## src/rtl/alsu_cmd_issuer.sv

```systemverilog
// alsu_cmd_issuer: FIFO-buffered ALSU command issuer with repeat expansion and a latency-matched tagged response strobe
module alsu_cmd_issuer #(
    parameter int DEPTH    = 4,
    parameter int TAG_W    = 4,
    parameter int ALSU_LAT = 2
) (
    input  logic                       clk,
    input  logic                       reset,
    input  logic                       cmd_valid,
    output logic                       cmd_ready,
    input  logic [2:0]                 cmd_opcode,
    input  logic [2:0]                 cmd_A,
    input  logic [2:0]                 cmd_B,
    input  logic                       cmd_cin,
    input  logic                       cmd_serial_in,
    input  logic                       cmd_direction,
    input  logic                       cmd_red_op_A,
    input  logic                       cmd_red_op_B,
    input  logic                       cmd_bypass_A,
    input  logic                       cmd_bypass_B,
    input  logic [2:0]                 cmd_repeat,
    input  logic [TAG_W-1:0]           cmd_tag,
    output logic [2:0]                 opcode,
    output logic [2:0]                 A,
    output logic [2:0]                 B,
    output logic                       cin,
    output logic                       serial_in,
    output logic                       direction,
    output logic                       red_op_A,
    output logic                       red_op_B,
    output logic                       bypass_A,
    output logic                       bypass_B,
    output logic                       issue_valid,
    output logic                       rsp_valid,
    output logic [TAG_W-1:0]           rsp_tag,
    output logic                       rsp_last,
    output logic [$clog2(DEPTH+1)-1:0] count,
    output logic                       empty,
    output logic                       full
);
    localparam int PW    = $clog2(DEPTH);
    localparam int CW    = $clog2(DEPTH+1);
    localparam int PIN_W = 16;
    localparam int W     = PIN_W + TAG_W + 3;

    typedef enum logic {IDLE, ACTIVE} state_t;

    state_t           state_q, state_d;
    logic [W-1:0]     mem_q [DEPTH];
    logic [PW-1:0]    wr_ptr_q, wr_ptr_d, rd_ptr_q, rd_ptr_d;
    logic [CW-1:0]    count_q, count_d;
    logic             empty_q, empty_d, full_q, full_d;
    logic [PIN_W-1:0] pins_q, pins_d;
    logic             issue_q, issue_d;
    logic [TAG_W-1:0] tag_q, tag_d;
    logic [2:0]       rpt_q, rpt_d;
    logic [TAG_W+1:0] pipe_q [ALSU_LAT];
    logic [TAG_W+1:0] pipe_d [ALSU_LAT];
    logic             push, pop, hold;
    logic [W-1:0]     cmd_word, head;
    logic [2:0]       head_op, head_rpt;

    assign cmd_word = {cmd_repeat, cmd_tag, cmd_opcode, cmd_A, cmd_B, cmd_cin, cmd_serial_in,
                       cmd_direction, cmd_red_op_A, cmd_red_op_B, cmd_bypass_A, cmd_bypass_B};
    assign head     = mem_q[rd_ptr_q];
    assign head_op  = head[PIN_W-1 -: 3];
    assign head_rpt = head[W-1 -: 3];

    always_comb begin
        push     = cmd_valid && !full_q;
        hold     = (state_q == ACTIVE) && (rpt_q != 3'd0);
        pop      = !hold && !empty_q;
        wr_ptr_d = push ? wr_ptr_q + 1'b1 : wr_ptr_q;
        rd_ptr_d = pop ? rd_ptr_q + 1'b1 : rd_ptr_q;
        count_d  = count_q + CW'(push) - CW'(pop);
        empty_d  = count_d == '0;
        full_d   = count_d == CW'(DEPTH);
        state_d  = (hold || pop) ? ACTIVE : IDLE;
        issue_d  = hold || pop;
        pins_d   = hold ? pins_q : pop ? head[PIN_W-1:0] : '0;
        tag_d    = hold ? tag_q : pop ? head[PIN_W +: TAG_W] : '0;
        // Repeat is only meaningful for the shift and rotate opcodes
        rpt_d    = hold ? rpt_q - 3'd1 :
                   (pop && (head_op == 3'd4 || head_op == 3'd5)) ? head_rpt : 3'd0;
        pipe_d[0] = {issue_q, tag_q, issue_q && (rpt_q == 3'd0)};
        for (int i = 1; i < ALSU_LAT; i++) pipe_d[i] = pipe_q[i-1];
    end

    always_ff @(posedge clk) begin
        if (reset) begin
            state_q  <= IDLE;
            wr_ptr_q <= '0;
            rd_ptr_q <= '0;
            count_q  <= '0;
            empty_q  <= 1'b1;
            full_q   <= 1'b0;
            pins_q   <= '0;
            issue_q  <= 1'b0;
            tag_q    <= '0;
            rpt_q    <= '0;
            for (int i = 0; i < ALSU_LAT; i++) pipe_q[i] <= '0;
        end else begin
            state_q  <= state_d;
            wr_ptr_q <= wr_ptr_d;
            rd_ptr_q <= rd_ptr_d;
            count_q  <= count_d;
            empty_q  <= empty_d;
            full_q   <= full_d;
            pins_q   <= pins_d;
            issue_q  <= issue_d;
            tag_q    <= tag_d;
            rpt_q    <= rpt_d;
            pipe_q   <= pipe_d;
        end
    end

    always_ff @(posedge clk) begin
        if (push) mem_q[wr_ptr_q] <= cmd_word;
    end

    assign {opcode, A, B, cin, serial_in, direction, red_op_A, red_op_B, bypass_A, bypass_B} = pins_q;
    assign issue_valid = issue_q;
    assign rsp_valid   = pipe_q[ALSU_LAT-1][TAG_W+1];
    assign rsp_tag     = pipe_q[ALSU_LAT-1][TAG_W:1];
    assign rsp_last    = pipe_q[ALSU_LAT-1][0];
    assign cmd_ready   = !full_q;
    assign count       = count_q;
    assign empty       = empty_q;
    assign full        = full_q;
endmodule

```

## config.mk

```make
export PLATFORM = asap7
export DESIGN_NAME = alsu_cmd_issuer
export DESIGN_NICKNAME = d
export VERILOG_FILES = /design/src/rtl/alsu_cmd_issuer.sv
export SDC_FILE = /design/constraint.sdc
export NUM_CORES = 1
export LEC_CHECK = 0
export BUFFER_PORTS_ARGS = -buffer_cell BUFx3_ASAP7_75t_R
export CAP_MARGIN = 30
export CORE_MARGIN = 1
export CORE_UTILIZATION = 25
export CORNER = WC
export DETAILED_ROUTE_END_ITERATION = 16
export GPL_ROUTABILITY_DRIVEN = 0
export PLACE_DENSITY_LB_ADDON = 0.25
export RECOVER_POWER = 100
export SYNTH_ARGS = -nofsm -noshare
export SYNTH_HDL_FRONTEND = slang
export SYNTH_SLANG_ARGS = --single-unit
```

## constraint.sdc

```tcl
# times in ps, capacitances in fF
create_clock -name clk -period 900 [get_ports clk]
set_clock_uncertainty 10 [all_clocks]
set_input_delay 45 -clock clk [delete_from_list [all_inputs] [get_ports clk]]
set_output_delay 45 -clock clk [all_outputs]
set_load 1 [all_outputs]
```

==> flow_summary.toml <==
[placed_design]
numPortBuffers = 54
pre_cts_slack_ps = 335
hpwl_um = 1030

[power]
p_switching_uw = 202
seqPwrFrac_pct = 41.8
p_leak_nw = 1230
power.internal_uw = 507
p_per_area_mw_per_mm2 = 6940
combPwrFrac_pct = 34.4
power_uw = 711
swShare_pct = 28.4
clock_power_share_pct = 23.8
vdd_drop_max_v = 0.00163

[sta]
fin_crit_sh_pct = 65.8
setup_tns_ps = 0
finalSetupViolations = 0
worstMarginPinSlew_ps = 246
finalHoldViolCount = 0
rsz0062_at_grt = "false"
final-max-slew-violation-count = 0
max_slew_margin_pct = 23.0
setup_ws_ps = 307
period_needed_ps = 593
fmaxAchievable_mhz = 1690

[die]
die_h_um = 20.5
die_w_um = 20.5
ios = 55
dieArea_sq_um = 422
num_rows = 68
start_util_pct = 25.3
core_sq_um = 339

[critical_path]
rr_worst_depth = 9
cp.required_ps = 991
cp-start-kind = "flop"
worstPathArrival_ps = 684
critPathMaxStageDelay_ps = 101
critPathMostFrequentCell = "XNOR2x2"
critPathCaptureType = "flop"
r2r_slack_ps = 307
slowest_stage = "DFFHQNx1"
crit_family = "simple AND/OR/NAND/NOR gates"
crit_buf_inv = 0
worstReg2RegEnd = "full$_SDFF_PP0_"
r2r_start = "state_q$_SDFF_PP0_"
crit_chain = "AO31x2 -> AND2x2 -> XOR2x1 -> OR2x2 -> FAx1 -> XNOR2x2 -> XNOR2x2 -> NOR2x1 -> AND3x2"
setup.worst_path.class = "flop to flop"
cp_max_fo = 12

[routing]
wire_per_inst_um = 1.78
drc = 0
drtIter0Drc = 188
ant_nets = 0
drt_pass1_iterations = 4
dr_total_vias = 5321
routed_wl_um = 1650
drt-vias-per-instance = 5.74

[flow_run]
cap_violations = 0

[clocking]
cts_root_buffer = "BUFx4"
clkTransAtPathRegs_ps = 23
clk_latency_ps = 125
cts_tree = "built"
clk_path_buf_depth = 2
cts_max_level = 4
post_cts_resized = 0
cts.sinks = 139
cts_made_buffers = 17

[logic_synthesis]
yosys.area_share.adder_pct = 0.237
yosysUniqueCellTypes = 31
syn_area_sq_um = 85.9
synth-xor-area-share_pct = 0.967
synth_compound_area_share_pct = 21.9
synth_nets = 680
seq_area_frac_synth_pct = 47.2
synth_comb_area_leader = "compound AO/OA/AOI/OAI gates"
syn_avg_cell_area_sq_um = 0.132
syn_inst = 653
synthSimpleGateAreaFrac_pct = 19.8
async_reset_ff_share_pct = 0
yosysWarnings = 1
ys_ff_latch = 139
ys.flop_type = "DFFHQNx1"

[global_routing]
grt_pass1_wl_um = 2610
grt_max_degree = 49
grt_pass1_vias = 4957
grt.overflow.total = 0
grt_usage_pct = 4.93

[layout]
fin_nets = 805
fin_util_pct = 30.2
layout_common_cells = "138 x DFFHQNx1, 122 x BUFx2, 101 x AO21x1"
area_delta_synth_final_pct = 19.2
drive_gt1_share_pct = 38.4
antenna_cells = 0
final_common_cell = "DFFHQNx1"

[outcome]
outcome = "complete, no violations"

[hold_path]
min-delay-start = "cmd_opcode[0]"
hold_class = "input port to flop"
holdPathEnd = "mem_q[1][13]$_DFFE_PP_"
hold-path-cell-count = 4
## state kept, by name (all words and copies together), names as in the netlist, named ones only
| name | flops |
|---|---|
| rsp_valid | 1 |
| rsp_last | 1 |
| wr_ptr_q | 2 |
| rd_ptr_q | 2 |
| tag_q | 4 |
| empty | 1 |
| pins_q | 16 |
| mem_q | 92 |
| state_q | 1 |
| pipe_d | 6 |
| rsp_tag | 4 |
| count | 3 |
| full | 1 |
| rpt_q | 3 |
## kinds of logic (layout without fill, tap and decap cells)
logic type                 count (synthesis)  count (layout)
xor gates and xnor gates                   5               5
DFF                                      139             139
buffers and inverters                    129             267
adders and majority gates                  1               1
AOI/OAI and AO/OA                        190             190
and+or+nand+nor                          189             189
## cell usage after synthesis (2+ instances only)
library cell    n  share of area [%]
NOR2x2          2               0.34
AND4x1          6               0.71
OR3x1           3               0.31
XNOR2x2         3               0.56
AO21x2         14                1.7
BUFx2          14                1.2
AO21x1        101                 10
AND3x1          4               0.41
DFFHQNx1      139                 47
OA211x2        42                5.7
BUFx6f          7                1.2
OR2x2           2               0.20
AO22x2          2               0.34
BUFx3          10                1.0
BUFx4f          4               0.54
NOR2x1         96                9.8
OA21x2         29                3.4
BUFx12f         5                1.5
INVx1          88                4.5
NAND2x1        44                4.5
AND2x2         28                2.8
## routing by layer
metal | GRT usage (%) | vias up | wire length [um] | share of wire [%]
M6 | 0 | 0 | 0 | 0
M2 | 12.7 | 2812 | 856 | 52
M5 | 1.39 | 0 | 34 | 2.1
M7 | 0 | - | 0 | 0
M1 | - | 2344 | - | -
M3 | 8.35 | 138 | 684 | 41
M4 | 1.88 | 27 | 78 | 4.7
## repair_timing
item | CTS | global route
setup buffers | 0 | 0
hold buffers | 76 | 10
endpoints found under the hold margin | 112 | 29
## worst reg2reg max path, stage by stage (launching register included)
cell	delay [ps]
DFFHQNx1	101
AO31x2	85
AND2x2	82
XOR2x1	56
OR2x2	41
FAx1	26
XNOR2x2	50
XNOR2x2	56
NOR2x1	20
AND3x2	45
## cell type report
cell class	instances	area, sq um
Clock buffer	28	6.01
Clock inverter	4	0.321
Fill cell	1615	237
Inverter	89	3.89
Multi-Input combinational cell	385	36.6
Sequential cell	139	40.6
Tap cell	136	3.97
Timing Repair Buffer	146	11.1
## power groups by stage
| stage | combinational [mW] | sequential, mW | clock [mW] |
|---|---|---|---|
| final | 0.244 | 0.297 | 0.169 |
| after global placement | 0.238 | 0.304 | 0 |
| after global routing | 0.260 | 0.302 | 0.176 |
| after floorplan | 0.221 | 0.295 | 0 |
| after detailed placement | 0.239 | 0.303 | 0 |
| after CTS | 0.251 | 0.298 | 0.171 |
## through the flow
step / hold slack [ps] / area [sq um] / std cells
CTS: 0.0799 / 102 / 917
finish: 7.02 / 102 / 927
global placement: 61.7 / 90.5 / 809
detailed placement: 62.0 / 90.5 / 809
floorplan: 47.7 / 85.9 / 653
global route: 0.705 / 102 / 927
## how the worst max path moves through the flow
stage,start,endpoint,slack (ps),depth (start not counted)
global placement,state_q$_SDFF_PP0_,full$_SDFF_PP0_,345,9
finish,state_q$_SDFF_PP0_,full$_SDFF_PP0_,307,9
detailed placement,state_q$_SDFF_PP0_,full$_SDFF_PP0_,335,9
floorplan,state_q$_SDFF_PP0_,full$_SDFF_PP0_,408,9
global route,state_q$_SDFF_PP0_,full$_SDFF_PP0_,287,9
CTS,state_q$_SDFF_PP0_,full$_SDFF_PP0_,332,9
No activity file was read; power rests on OpenSTA's default activity.
